File: src/rtl/vend_io_pkg.sv
// Shared types and constants for the vending machine board I/O blocks.
package vend_io_pkg;

   typedef enum logic [1:0] {
      PD_IDLE,
      PD_ON,
      PD_GAP
   } pd_state_t;

   localparam int MS_50M = 50_000;

endpackage

File: src/rtl/pulse_driver_if.sv
// Event strobe in, pulse outputs back; master is the FSM side, slave is the driver.
interface pulse_driver_if #(
   parameter int PEND_W = 3
);
   logic              EVT;
   logic              Y;
   logic              BUSY;
   logic [PEND_W-1:0] PENDING;
   logic              OVF;

   modport master (
      output EVT,
      input  Y,
      input  BUSY,
      input  PENDING,
      input  OVF
   );

   modport slave (
      input  EVT,
      output Y,
      output BUSY,
      output PENDING,
      output OVF
   );
endinterface

File: src/rtl/pulse_driver_ms_timer.sv
// Millisecond delay timer: a cycle prescaler feeding a ms counter, with done
// asserted on the last cycle of a target-ms interval measured from restart.
module ms_timer
   import vend_io_pkg::*;
#(
   parameter int CLK_PER_MS = MS_50M,
   parameter int TGT_W      = 8
) (
   input  logic             CLK50M,
   input  logic             RESET,
   input  logic             restart,
   input  logic [TGT_W-1:0] target,
   output logic             done
);

   localparam int CYC_W = (CLK_PER_MS > 1) ? $clog2(CLK_PER_MS) : 1;

   logic [CYC_W-1:0] cyc_q, cyc_d;
   logic [TGT_W-1:0] ms_q, ms_d;
   logic             ms_tick;

   always_comb begin
      ms_tick = (cyc_q == CYC_W'(CLK_PER_MS - 1));
      done    = ms_tick && (ms_q == target - TGT_W'(1));
      cyc_d   = ms_tick ? '0 : cyc_q + CYC_W'(1);
      ms_d    = ms_tick ? ms_q + TGT_W'(1) : ms_q;
      // Restart wins so the next interval begins counting from zero
      if (restart) begin
         cyc_d = '0;
         ms_d  = '0;
      end
   end

   always_ff @(posedge CLK50M or posedge RESET) begin
      if (RESET) begin
         cyc_q <= '0;
         ms_q  <= '0;
      end else begin
         cyc_q <= cyc_d;
         ms_q  <= ms_d;
      end
   end

endmodule

File: src/rtl/pulse_driver.sv
// Stretches single-cycle event strobes into fixed-length output pulses with a
// minimum low gap, queueing back-to-back events in a saturating counter.
module pulse_driver
   import vend_io_pkg::*;
#(
   parameter int CLK_PER_MS = MS_50M,
   parameter int ON_MS      = 200,
   parameter int OFF_MS     = 100,
   parameter int PEND_W     = 3
) (
   input  logic         CLK50M,
   input  logic         RESET,
   pulse_driver_if.slave bus
);

   localparam int MAX_MS = (ON_MS > OFF_MS) ? ON_MS : OFF_MS;
   localparam int TGT_W  = $clog2(MAX_MS + 1);

   pd_state_t         state_q, state_d;
   logic [PEND_W-1:0] pend_q, pend_d;
   logic              y_q, y_d;
   logic              busy_q, busy_d;
   logic              ovf_q, ovf_d;

   logic             done;
   logic             restart;
   logic [TGT_W-1:0] target;
   logic             inc;
   logic             dec;

   // Holding restart through IDLE guarantees a fresh interval on every entry
   assign restart = (state_q == PD_IDLE) || done;
   assign target  = (state_q == PD_GAP) ? TGT_W'(OFF_MS) : TGT_W'(ON_MS);

   ms_timer #(
      .CLK_PER_MS(CLK_PER_MS),
      .TGT_W     (TGT_W)
   ) u_timer (
      .CLK50M (CLK50M),
      .RESET  (RESET),
      .restart(restart),
      .target (target),
      .done   (done)
   );

   always_comb begin
      state_d = state_q;
      pend_d  = pend_q;
      ovf_d   = 1'b0;
      inc     = 1'b0;
      dec     = 1'b0;

      case (state_q)
         PD_IDLE: begin
            if (bus.EVT) state_d = PD_ON;
         end
         PD_ON: begin
            inc = bus.EVT;
            if (done) state_d = PD_GAP;
         end
         PD_GAP: begin
            if (done) begin
               if (pend_q != '0) begin
                  state_d = PD_ON;
                  dec     = 1'b1;
                  inc     = bus.EVT;
               end else if (bus.EVT) begin
                  // Event starts the next pulse directly, bypassing the queue
                  state_d = PD_ON;
               end else begin
                  state_d = PD_IDLE;
               end
            end else begin
               inc = bus.EVT;
            end
         end
         default: state_d = PD_IDLE;
      endcase

      if (dec && !inc) begin
         pend_d = pend_q - PEND_W'(1);
      end else if (inc && !dec) begin
         if (pend_q == {PEND_W{1'b1}}) ovf_d = 1'b1;
         else                          pend_d = pend_q + PEND_W'(1);
      end

      y_d    = (state_d == PD_ON);
      busy_d = (state_d != PD_IDLE);
   end

   always_ff @(posedge CLK50M or posedge RESET) begin
      if (RESET) begin
         state_q <= PD_IDLE;
         pend_q  <= '0;
         y_q     <= 1'b0;
         busy_q  <= 1'b0;
         ovf_q   <= 1'b0;
      end else begin
         state_q <= state_d;
         pend_q  <= pend_d;
         y_q     <= y_d;
         busy_q  <= busy_d;
         ovf_q   <= ovf_d;
      end
   end

   assign bus.Y       = y_q;
   assign bus.BUSY    = busy_q;
   assign bus.PENDING = pend_q;
   assign bus.OVF     = ovf_q;

endmodule

File: src/flat_wrapper.sv
// flat-port wrapper written by rule: the top's interface ports become plain ports
module pulse_driver_flat import vend_io_pkg::*;
#(
   parameter int CLK_PER_MS = MS_50M,
   parameter int ON_MS      = 200,
   parameter int OFF_MS     = 100,
   parameter int PEND_W     = 3
)
  (CLK50M, RESET, bus_EVT, bus_Y, bus_BUSY, bus_PENDING, bus_OVF);
  pulse_driver_if #(.PEND_W(PEND_W)) bus_i ();
  input  logic CLK50M;
  input  logic RESET;
  input wire logic [$bits(bus_i.EVT)-1:0] bus_EVT;
  output wire logic [$bits(bus_i.Y)-1:0] bus_Y;
  output wire logic [$bits(bus_i.BUSY)-1:0] bus_BUSY;
  output wire logic [$bits(bus_i.PENDING)-1:0] bus_PENDING;
  output wire logic [$bits(bus_i.OVF)-1:0] bus_OVF;
  assign bus_i.EVT = bus_EVT;
  assign bus_Y = bus_i.Y;
  assign bus_BUSY = bus_i.BUSY;
  assign bus_PENDING = bus_i.PENDING;
  assign bus_OVF = bus_i.OVF;
  pulse_driver #(.CLK_PER_MS(CLK_PER_MS), .ON_MS(ON_MS), .OFF_MS(OFF_MS), .PEND_W(PEND_W)) u_core (.CLK50M(CLK50M), .RESET(RESET), .bus(bus_i));
endmodule
File: config.mk
export PLATFORM = asap7
export DESIGN_NAME = pulse_driver_flat
export DESIGN_NICKNAME = d
export VERILOG_FILES = /design/src/rtl/vend_io_pkg.sv /design/src/rtl/pulse_driver_if.sv /design/src/rtl/pulse_driver_ms_timer.sv /design/src/rtl/pulse_driver.sv /design/src/flat_wrapper.sv
export SDC_FILE = /design/constraint.sdc
export NUM_CORES = 1
export LEC_CHECK = 0
export ABC_AREA = 1
export BUFFER_PORTS_ARGS = -buffer_cell BUFx2_ASAP7_75t_R
export CAP_MARGIN = 20
export CORE_AREA = 1 1 9.9 10.1
export CORNER = BC
export DETAILED_ROUTE_END_ITERATION = 7
export DIE_AREA = 0 0 10.9 11.1
export PLACE_DENSITY = 0.65
export SLEW_MARGIN = 10
export SYNTH_ARGS = -nofsm -noshare
export SYNTH_HDL_FRONTEND = slang
export SYNTH_SLANG_ARGS = --single-unit
File: constraint.sdc
# times in ps, capacitances in fF
create_clock -name CLK50M -period 340 [get_ports CLK50M]
set_input_delay 0 -clock CLK50M [delete_from_list [all_inputs] [get_ports CLK50M]]
set_output_delay 0 -clock CLK50M [all_outputs]
set_load 5 [all_outputs]
## Word-level counts from Yosys, hierarchy flattened

Cells that the tools add are included.

- Word-level logic and storage cells: 54
- Bits in registers: 32
- Input bits: 3
- Output and inout bits: 6

- Equality and inequality tests: 7
- $add $sub $neg: 5
- Multiplexer cells: 23
- Reduce and logical (&&, ||, !) cells: 12

Operators with widths:

| cell | count |
|---|---|
| $mux 16 | 2 |
| $mux 8 | 3 |
| $add 16x1->16 const B | 1 |
| $eq 16x16->1 const B | 1 |
| $mux 1 | 9 |
| $mux 3 | 3 |
| $add 8x1->8 const B | 1 |
| $eq 8x8->1 | 1 |
| $mux 2 | 4 |
| $sub 8x1->8 const B | 1 |
| $pmux 2 s3 | 1 |
| $reduce_bool 2->1 | 3 |
| $eq 2x1->1 const B | 2 |
| $add 3x1->3 const B | 1 |
| $eq 3x3->1 const B | 1 |
| $logic_and 1x1->1 | 3 |
| $reduce_bool 3->1 | 1 |
| $sub 3x1->3 const B | 1 |
| $eq 2x2->1 const B | 1 |
| $logic_not 1->1 | 2 |
| $logic_not 2->1 | 1 |
| $ne 2x1->1 const B | 1 |
| $pmux 1 s2 | 1 |
| $reduce_and 2->1 | 1 |
| $logic_or 1x1->1 | 1 |

## Logic depth before layout (Yosys ltp)

Gate-level depths: netlist of the first run.

- Depth after elaboration: 11
- Depth in mapped cells: 11
- Mapped depth without buffers: 11

## Hierarchy

A second synthesis of the first run with hierarchy kept.

- Cells, all modules: 248
- Area total of the unflattened synthesis: 33.097 µm²

Modules (own cells, without submodules):

| module | area an instance (µm²) | sequential area each (µm²) | cells an instance | times used |
|---|---|---|---|---|
| ms_timer | 25.325 | 9.098 | 190 | 1 |
| pulse_driver | 7.771 | 2.654 | 58 | 1 |

## Least setup slack after synthesis of the first run

OpenSTA, ideal clock, no wires.

- Path type: reg2reg
- From: register u_core.bus.Y (netlist name)
- To: register u_core.u_timer.ms_q[3]
- Setup time: 14.7 ps
- Path slack: 125.0 ps
- Clock period less this slack: 215.0 ps
- Stages on the path, launching flop included: 10
- Data required time: 325.3 ps
- Arrival: 200.3 ps
- Buffers on the path: 1
- Cells stage by stage: DFFASRHQNx1 INVx3 NOR2x2 AOI21x1 NOR3x1 AO21x1 BUFx6f INVx4 OA21x2 OA21x2

RTL lines:

| what | line | RTL |
|---|---|---|
| to (signal assigned) | pulse_driver_ms_timer.sv:40 | `ms_q <= ms_d;` |
| to (decl) | pulse_driver_ms_timer.sv:19 | `logic [TGT_W-1:0] ms_q, ms_d;` |

## Worst setup path after layout of the first run

- From: register u_core.u_timer.cyc_q[10]
- To: register u_core.u_timer.ms_q[3]

- Word-level cells in the longest chain between the ends: 4
- Elaborated cells on any way between the ends: 5
- Classes of those cells: eq/ne: 1; mux: 1; reduce/logical: 3

RTL lines:

| what | line | RTL |
|---|---|---|
| from (decl) | pulse_driver_ms_timer.sv:18 | `logic [CYC_W-1:0] cyc_q, cyc_d;` |
| from (signal assigned) | pulse_driver_ms_timer.sv:39 | `cyc_q <= cyc_d;` |
| $eq 16x16->1 (*) | pulse_driver_ms_timer.sv:23 | `ms_tick = (cyc_q == CYC_W'(CLK_PER_MS - 1));` |
| $logic_and 1x1->1 | pulse_driver_ms_timer.sv:24 | `done = ms_tick && (ms_q == target - TGT_W'(1));` |
| $logic_or 1x1->1 | pulse_driver.sv:32 | `assign restart = (state_q == PD_IDLE) \|\| done;` |
| $mux 8 or $reduce_bool 2->1 (tied branches) | -- |  |

Every way passes the cells marked *; elsewhere a longest branch is shown, timed or not.
A chain may end at the register's enable or synchronous reset.

==> impl_metrics.tcl, run 1 <==
set metrics [dict create \
    utilization_pct 45.8 \
    slew_headroom_pct 41.2 \
    cts-resized-gates 0 \
    slew_violations 0 \
    grt_pass1_vias 1857 \
    synth_cell_types 33 \
    leakagePower_nw 17.6 \
    htreeDepth 2 \
    worstMarginPinSlew_ps 188 \
    ir_drop_v 0.00278 \
    finalWorstSetupSlack_ps 103 \
    dieHeight_um 11.1 \
    io_pins 9 \
    crit_path_end_kind "register" \
    regArea_um2 11.8 \
    timing.fmax_mhz 4220 \
    num_antenna_cells 0 \
    grt_max_degree 32 \
    pre_cts_slack_ps 105 \
    setup_viol 0 \
    power_per_cell_area_nw_per_um2 11700 \
    setup.worst_path.start_class "register" \
    critPathKind "register to register" \
    path_common_cell "OA21x2" \
    wl_per_cell_um 1.29 \
    nFillCells 416 \
    cts_buffer_depth 2 \
    vias_per_cell 5.41 \
    avgSynthCellArea_um2 0.134 \
    nNetsFinal 284 \
    finalHoldViolations 0 \
    die_x_um 10.9 \
    drc 0 \
    syn2layout_area_growth_pct 12.7 \
    yosys_warnings 1 \
    cts_tree "built" \
    multiInputGateArea_um2 17.5 \
    cts_root_buf "BUFx2" \
    fin_cells 348 \
    fin_setup_tns_ps 0 \
    place_inst 337 \
    die_area_um2 121 \
    clkLatencyLatePin_ps 37 \
    period_share_pct 69.6 \
    synthCells 239 \
    required_ps 365 \
    ys_ff_latch 31 \
    worstHoldPathType "primary input to asynchronous set/reset pin" \
    period_minus_slack_ps 237 \
    grt_pass1_wl_um 795 \
    syn-cell-area_um2 32.0 \
    final.setup_skew_ps 2.90 \
    clkTransAtPathRegs_ps 21 \
    drt-initial-drc-count 35 \
    arrival_ps 262 \
    cts_made_buffers 5 \
    max_cap_violations 0 \
    run_status "finished, final reports clean" \
    wirelength_um 448 \
    io_buffer_count 8 \
    crit_path_top_delay_cell "DFFASRHQNx1" \
    via_count 1882 \
    critPathMaxFanout 8 \
    final_antenna_net_count 0 \
    crit_chain "NAND2x2, NOR3x1, NAND2x1, NOR2x2, AO21x1, INVx4, OA21x2, OA21x2" \
    cts.sinks 31 \
    rsz0062_at_grt "false" \
    ys_seq_area_share_pct 36.7 \
    dpl.hpwl_um 353 \
    drive_gt1_share_pct 23.8 \
    gp_congestion 0.564 \
    overflow 0 \
    drt_pass1_iterations 3 \
    initial_core_util_pct 40.6 \
    core_area_um2 78.9 \
    rows 33 \
    grtUsageTotal_pct 5.01 \
    max_stage_delay_ps 65 \
]
==> registers in the layout, indices dropped and copies added, names as in the netlist <==
signal / flops
u_core.bus.PENDING: 3
u_core.state_q: 1
u_core.bus.OVF: 1
u_core.u_timer.cyc_q: 16
u_core.u_timer.ms_q: 8
u_core.bus.BUSY: 1
u_core.bus.Y: 1
==> final timing paths <==
kind                       slack (ps)                                from  cells past startpoint                                 end
max                               103  u_core.u_timer.cyc_q[10]$_DFF_PP0_                      8  u_core.u_timer.ms_q[3]$_DFFE_PP0P_
min                                 9                               RESET                      2   u_core.bus.PENDING[0]$_DFFE_PP0P_
max reg2reg                       103  u_core.u_timer.cyc_q[10]$_DFF_PP0_                      8  u_core.u_timer.ms_q[3]$_DFFE_PP0P_
min reg2reg                        43  u_core.u_timer.cyc_q[13]$_DFF_PP0_                      1  u_core.u_timer.cyc_q[13]$_DFF_PP0_
max in group asynchronous         303                               RESET                      2  u_core.u_timer.cyc_q[11]$_DFF_PP0_
min in group CLK50M                10                             bus_EVT                      6            u_core.bus.OVF$_DFF_PP0_
==> area by class of cell <==
class	count	share of cell area (%)
multi-input combinational	158	48.3
sequential	31	32.6
inverter	43	5.74
tap	66	5.33
tie	31	3.76
timing repair buffer	11	2.22
clock buffer	8	2.06
==> per-layer routing <==
layer	track usage (%)	routed length [µm]	vias to the layer above
M7	0	0	-
M6	0	0	0
M5	1.36	7	0
M4	1.41	18	11
M3	10.2	225	34
M2	11.3	195	1042
M1	-	-	795
==> worst max-delay path: cells and delay by family, from the launching register on <==
family,cells,cell delay [ps]
AO/OA/AOI/OAI,3,72
AND/OR/NAND/NOR,4,66
flip-flops,1,65
buffers and inverters,1,19
==> synthesized netlist by cell type <==
master       instances  area, µm²
INVx1               36       1.57
DFFASRHQNx1         31       11.8
NAND2x1             28       2.45
NOR2x1              25       2.19
AND3x1              18       1.57
NOR2x2              12       1.75
OAI21x1             11       1.28
AO21x1               8      0.700
AOI21x1              8      0.933
NAND3x1              7       1.12
AND2x2               6      0.525
NAND2x2              6      0.875
NOR3x1               5      0.802
OA21x2               5      0.510
OR4x1                4      0.408
BUFx6f               3      0.437
INVx2                3      0.175
OR2x2                3      0.262
AO21x2               2      0.204
INVx3                2      0.146
INVx4                2      0.175
NAND3x2              2      0.583
XOR2x2               2      0.321
AND2x4               1      0.146
AND3x4               1      0.204
AOI211x1             1      0.175
BUFx2                1     0.0729
BUFx3                1     0.0875
BUFx4f               1      0.117
OR2x6                1      0.175
OR3x1                1     0.0875
TIEHIx1              1     0.0437
XOR2x1               1      0.175
==> kinds of logic (layout without fill, tap and decap cells) <==
family | Yosys count | count (layout) | synth area share, %
xor+xnor | 3 | 3 | 1.55
other cells | 1 | 31 | 0.137
compound gates | 35 | 35 | 11.9
buf+inv | 49 | 62 | 8.69
simple gates | 120 | 120 | 41.1
flops | 31 | 31 | 36.7
==> through the flow <==
stage | hold slack (ps) | instance area (µm²) | power, mW
6_report | 8.98 | 36.1 | 0.421
5_1_grt | 10.8 | 36.1 | 0.437
4_1_cts | 9.34 | 36.1 | 0.425
3_5_place_dp | 23.1 | 35.1 | 0.331
3_3_place_gp | 23.0 | 35.1 | 0.330
2_1_floorplan | 6.84 | 33.3 | 0.310
==> placed cells by master (no fill, tap or decap) <==
master       count
AO21x2           2
BUFx12           1
NAND2x1         28
XOR2x1           1
OR2x6            1
INVx2            3
NAND2x2          6
NAND3x1          7
OR2x2            3
AND2x4           1
NAND3x2          2
INVx3            2
NOR3x1           5
OR4x1            4
INVx4            2
DFFASRHQNx1     31
INVx1           36
AO21x1           8
BUFx2           18
OAI21x1         11
OR3x1            1
AND3x1          18
TIEHIx1         31
NOR2x1          25
AND2x2           6
NOR2x2          12
XOR2x2           2
AOI211x1         1
OA21x2           5
AOI21x1          8
AND3x4           1
==> power breakdown <==
part           switching, mW  internal (mW)  total, mW
Combinational         0.0963         0.0669      0.163
Clock                 0.0467         0.0469     0.0936
Sequential            0.0288          0.135      0.164
Total                  0.172          0.249      0.421
==> what timing repair did <==
item                      in CTS  in global routing
setup buffers                  0                  0
hold endpoints to repair       6                  0
hold buffers                   3                  0
Power figures use the tool's default switching activity.
==> inputs of run 2 (changes only) <==
- ABC_AREA: 1 -> 0
- CORE_AREA: 1 1 9.9 10.1 -> 1 1 9 9.2
- DIE_AREA: 0 0 10.9 11.1 -> 0 0 10 10.2
- PLACE_DENSITY: 0.65 -> 0.67
- clock period: 340 -> 210 ps (I/O delays scaled with it)
==> impl_metrics.tcl, run 2 <==
set metrics [dict create \
    run_status "finished, violations left" \
    violations "negative setup slack" \
    critPathMaxFanout 3 \
    cts.sinks 31 \
    m2Wirelength_um 197 \
    fin_cells 324 \
    yosys-top-cells-area "DFFASRHQNx1 (45%), AND3x1 (6.7%), AND2x2 (5.1%)" \
    die_area_um2 102 \
    wirelength_um 468 \
    final_common_cell "BUFx3" \
    yosys_most_used_dff "DFFASRHQNx1" \
    yosysTopAreaCell "DFFASRHQNx1" \
    arrival_ps 244 \
    timing.fmax_mhz 4610 \
    syn-cell-area_um2 25.9 \
    drt-initial-drc-count 43 \
    worstMarginPinSlew_ps 80.4 \
    nFillCells 330 \
    grt_pass1_vias 1787 \
    dpl.hpwl_um 348 \
    grtUsageTotal_pct 6.17 \
    required_ps 237 \
    synth-async-reset-ratio_pct 100 \
    setup_viol 3 \
    final_antenna_net_count 0 \
    drive_gt1_share_pct 39.4 \
    grt_pass1_wl_um 801 \
    final.setup_skew_ps 3.15 \
    num_antenna_cells 0 \
    final_cell_mix "BUFx3 (40), DFFASRHQNx1 (31), TIEHIx1 (31), AND3x1 (19), INVx1 (17)" \
    slew_violations 0 \
    synthCells 181 \
    drc 0 \
    ys_ff_latch 31 \
    cts_made_buffers 5 \
    period_share_pct 103 \
    cts_root_buf "BUFx2" \
    synth_most_common_cell "DFFASRHQNx1" \
    path_common_cell "OR5x1" \
    grt_max_degree 32 \
    max_stage_delay_ps 52 \
    core_area_um2 64.3 \
    initial_core_util_pct 40.3 \
    clkTransAtPathRegs_ps 23 \
    gp_congestion 0.579 \
    critPathKind "register to register" \
    worstHoldPathType "primary input to asynchronous set/reset pin" \
    highest_layer "M5" \
    m4WireLength_um 32 \
    rsz0062_at_grt "true" \
    synth_cell_types 30 \
    rows 30 \
    ys_seq_area_share_pct 45.3 \
    cts_buffer_depth 2 \
    wl_per_cell_um 1.44 \
    yosys_warnings 1 \
    avgSynthCellArea_um2 0.143 \
    finalHoldViolations 0 \
    synthTopCellsByCount "DFFASRHQNx1 (31), AND3x1 (20), INVx1 (18)" \
    die_x_um 10 \
    io_pins 9 \
    nNetsFinal 266 \
    cts_tree "built" \
    slew_headroom_pct 74.9 \
    crit_chain "OR5x1, OR5x1, OR4x2, OR3x2, XNOR2x1, AND2x2" \
    power_per_cell_area_nw_per_um2 17400 \
    period_minus_slack_ps 217 \
    ir_drop_v 0.00353 \
    synth_top_area_share_pct 45.3 \
    place_inst 308 \
    leakagePower_nw 20.3 \
    via_count 1952 \
    vias_per_cell 6.02 \
    hold_slack_ps 4.66 \
    clkLatencyLatePin_ps 38 \
    wl_m3_um 229 \
    dieHeight_um 10.2 \
    crit_path_top_delay_cell "DFFASRHQNx1" \
    setup.worst_path.start_class "register" \
    drt_pass1_iterations 4 \
    largest_register_ffs 16 \
    r2r_slack_ps -7 \
    syn2layout_area_growth_pct 31.2 \
    io_buffer_count 8 \
    crit_path_end_kind "register" \
    max_cap_violations 0 \
    htreeDepth 2 \
    overflow 0 \
    finalWorstSetupSlack_ps -6.70 \
    top_register "u_core.u_timer.cyc_q" \
]
-- run 2: layout make-up --
type	instances	area [µm²]	share of cell area, %
clock inverter	1	0.0729	0.214
clock buffer	7	0.773	2.27
inverter	18	0.802	2.36
tie	31	1.36	3.99
tap	60	1.75	5.14
sequential	31	11.8	34.5
multi-input combinational	125	13.2	38.8
timing repair buffer	51	4.30	12.6
-- run 2: path summary, 6_finish.rpt --
path | end | startpoint | cells after the start
setup reg to reg | u_core.u_timer.cyc_q[15]$_DFF_PP0_ | u_core.u_timer.cyc_q[2]$_DFF_PP0_ | 6
hold / removal | u_core.u_timer.cyc_q[0]$_DFF_PP0_ | RESET | 5
min in group CLK50M | u_core.bus.BUSY$_DFF_PP0_ | bus_EVT | 5
hold reg to reg | u_core.u_timer.ms_q[7]$_DFFE_PP0P_ | u_core.u_timer.ms_q[6]$_DFFE_PP0P_ | 2
max in group asynchronous | u_core.u_timer.ms_q[6]$_DFFE_PP0P_ | RESET | 5
setup / recovery | u_core.u_timer.cyc_q[15]$_DFF_PP0_ | u_core.u_timer.cyc_q[2]$_DFF_PP0_ | 6
-- run 2: repair_timing --
action	CTS	global route
pin swaps	4	5
setup endpoints to repair	19	13
gates resized for setup	4	0
setup buffers	3	2
hold buffers	3	0
endpoints found under the hold margin	33	0
-- run 2: worst max-delay path, delay by kind of cell, from the launching register on --
family | cells | cell delay, ps
XOR/XNOR | 1 | 9
AND/OR/NAND/NOR | 5 | 145
flip-flops | 1 | 52
-- run 2: through the flow --
stage                     cell area, µm²  utilization (%)  power, mW  worst slack (ps)  TNS (ps)
after floorplan                     27.4                -      0.346             -32.7     -82.5
after global placement              32.3             50.2      0.404             -14.5     -45.7
after detailed placement            32.3             50.2      0.405             -15.8     -52.9
after CTS                           33.8             52.6      0.591             -7.14     -12.8
after global routing                34.0             52.9      0.611             -10.6     -51.5
final                               34.0             52.9      0.592             -6.70     -11.7
-- run 2: kinds of logic (layout without fill, tap and decap cells) --
group | after synthesis | after routing | share of synthesized area (%)
adder cells (fa/ha/maj) | 1 | 1 | 0.506
other | 1 | 31 | 0.169
buffers and inverters | 24 | 77 | 5.01
AND/OR/NAND/NOR | 90 | 90 | 33.3
AO/OA/AOI/OAI | 28 | 28 | 11.9
XOR/XNOR | 6 | 6 | 3.77
flip-flops | 31 | 31 | 45.3
-- run 2: metal layers --
layer | GRT usage [%] | vias up
M1 | - | 761
M2 | 14.0 | 1110
M3 | 12.3 | 75
M4 | 1.80 | 6
M5 | 1.93 | 0
M6 | 0 | 0
M7 | 0 | -
-- run 2: report_power, final --
part | switching, mW | internal (mW)
sequential | 0.0209 | 0.198
combinational | 0.0893 | 0.116
clock | 0.0799 | 0.0879
==> inputs of run 3 (changes only) <==
- PLACE_DENSITY: 0.67 -> 0.71
==> impl_metrics.tcl, run 3 (synthesized netlist as in run 2, its figures left out) <==
set metrics [dict create \
    run_status "finished, violations left" \
    violations "negative setup slack" \
    critPathMaxFanout 3 \
    reg2reg_to "u_core.u_timer.cyc_q[15]$_DFF_PP0_" \
    grtUsageTotal_pct 6.01 \
    hold_slack_ps 5.80 \
    finalHoldViolations 0 \
    leakagePower_nw 20.8 \
    cts.sinks 31 \
    rsz0062_at_grt "true" \
    cts_buffer_depth 2 \
    grt_pass1_vias 1765 \
    wl_per_cell_um 1.42 \
    largest_register_ffs 16 \
    cts_made_buffers 5 \
    worstMarginPinSlew_ps 98.0 \
    die_x_um 10 \
    utilization_pct 53.6 \
    ir_drop_v 0.00378 \
    dpl.hpwl_um 352 \
    overflow 0 \
    crit_start "u_core.u_timer.cyc_q[4]$_DFF_PP0_" \
    period_minus_slack_ps 216 \
    pwr-share-clk_pct 26.6 \
    required_ps 236 \
    rows 30 \
    via_count 1935 \
    clkLatencyLatePin_ps 37 \
    crit_path_end "u_core.u_timer.cyc_q[15]$_DFF_PP0_" \
    cts_tree "built" \
    r2r_cells 6 \
    num_antenna_cells 0 \
    drc 0 \
    fin_area_um2 34.5 \
    clkTransAtPathRegs_ps 22 \
    finalWorstSetupSlack_ps -5.58 \
    die_area_um2 102 \
    regArea_um2 11.8 \
    multiInputGateArea_um2 13.3 \
    io_pins 9 \
    period_share_pct 103 \
    setup.worst_path.start_class "register" \
    r2r_slack_ps -6 \
    io_buffer_count 8 \
    reg2reg_from "u_core.u_timer.cyc_q[4]$_DFF_PP0_" \
    crit_path_end_kind "register" \
    gp_congestion 0.576 \
    nNetsFinal 270 \
    internal_power_uw 396 \
    htreeDepth 2 \
    nFillCells 337 \
    wirelength_um 467 \
    drt-initial-drc-count 43 \
    p_sw_uw 187 \
    placed_area_um2 32.1 \
    dieHeight_um 10.2 \
    max_cap_violations 0 \
    critPathKind "register to register" \
    setup_viol 3 \
    seqPwrFrac_pct 37.9 \
    arrival_ps 241 \
    top_register "u_core.u_timer.cyc_q" \
    p_sw_share_pct 32.1 \
    cts_root_buf "BUFx2" \
    final_cell_mix "BUFx3 (43), DFFASRHQNx1 (31), TIEHIx1 (31), AND3x1 (19)" \
    syn2layout_area_growth_pct 33.0 \
    final_common_cell "BUFx3" \
    slew_violations 0 \
    slew_headroom_pct 69.4 \
    drive_gt1_share_pct 40.3 \
    comb_power_share_pct 35.6 \
    grt_max_degree 17 \
    worstHoldPathType "primary input to asynchronous set/reset pin" \
    grt_pass1_wl_um 785 \
    timing.fmax_mhz 4640 \
    vias_per_cell 5.90 \
    drt_pass1_iterations 2 \
    final_antenna_net_count 0 \
    core_area_um2 64.3 \
    power_per_cell_area_nw_per_um2 16900 \
    final.setup_skew_ps 3.04 \
    initial_core_util_pct 40.3 \
]
==> run 3: final cells by class <==
type                    count  area share, %
repair buffers             55           13.7
clock buffers               8           2.28
multi-input cells         125           38.6
flip-flops and latches     31           34.1
well taps                  60           5.07
inverters                  18           2.33
tie cells                  31           3.93
==> run 3: per-stage QoR <==
step           instances  TNS (ps)  total power, mW  worst slack (ps)
2_1_floorplan        211     -82.5            0.346             -32.7
3_3_place_gp         306     -11.1            0.405             -6.35
3_5_place_dp         306     -20.1            0.407             -8.68
4_1_cts              319     -18.6            0.564             -8.78
5_1_grt              328     -23.7            0.603             -8.40
6_report             328     -10.9            0.583             -5.58
==> run 3: worst min-delay path by stage <==
stage	to	slack, ps	depth (start not counted)
floorplan	u_core.bus.BUSY$_DFF_PP0_	18	3
CTS	u_core.u_timer.cyc_q[1]$_DFF_PP0_	7	4
global route	u_core.u_timer.cyc_q[1]$_DFF_PP0_	8	4
global placement	u_core.u_timer.cyc_q[1]$_DFF_PP0_	25	2
detailed placement	u_core.u_timer.cyc_q[1]$_DFF_PP0_	25	2
finish	u_core.u_timer.cyc_q[1]$_DFF_PP0_	6	4
==> run 3: what timing repair did <==
item	in CTS	in global routing
endpoints found under the hold margin	17	0
setup endpoints to repair	7	15
pin swaps	3	7
setup buffers	2	9
resized for setup	2	3
hold buffers	3	0
==> run 3: power groups by stage <==
stage	Combinational [mW]	Sequential, mW	Clock (mW)
CTS	0.184	0.223	0.157
floorplan	0.106	0.240	0
global placement	0.178	0.227	0
finish	0.207	0.221	0.155
detailed placement	0.178	0.228	0
global route	0.215	0.223	0.165
==> run 3: worst max-delay path: stages, from the launching register on <==
cell and delay, ps:
DFFASRHQNx1 49, OR5x1 40, OR5x1 32, OR4x2 32, OR3x2 28, XNOR2x1 9, AND2x2 14
==> run 3: layer usage <==
metal | vias to the layer above | wire length (µm) | GRT usage, %
M1 | 769 | - | -
M2 | 1085 | 187 | 13.9
M3 | 77 | 238 | 11.9
M4 | 4 | 32 | 1.64
M5 | 0 | 8 | 1.80
M6 | 0 | 0 | 0
M7 | - | 0 | 0
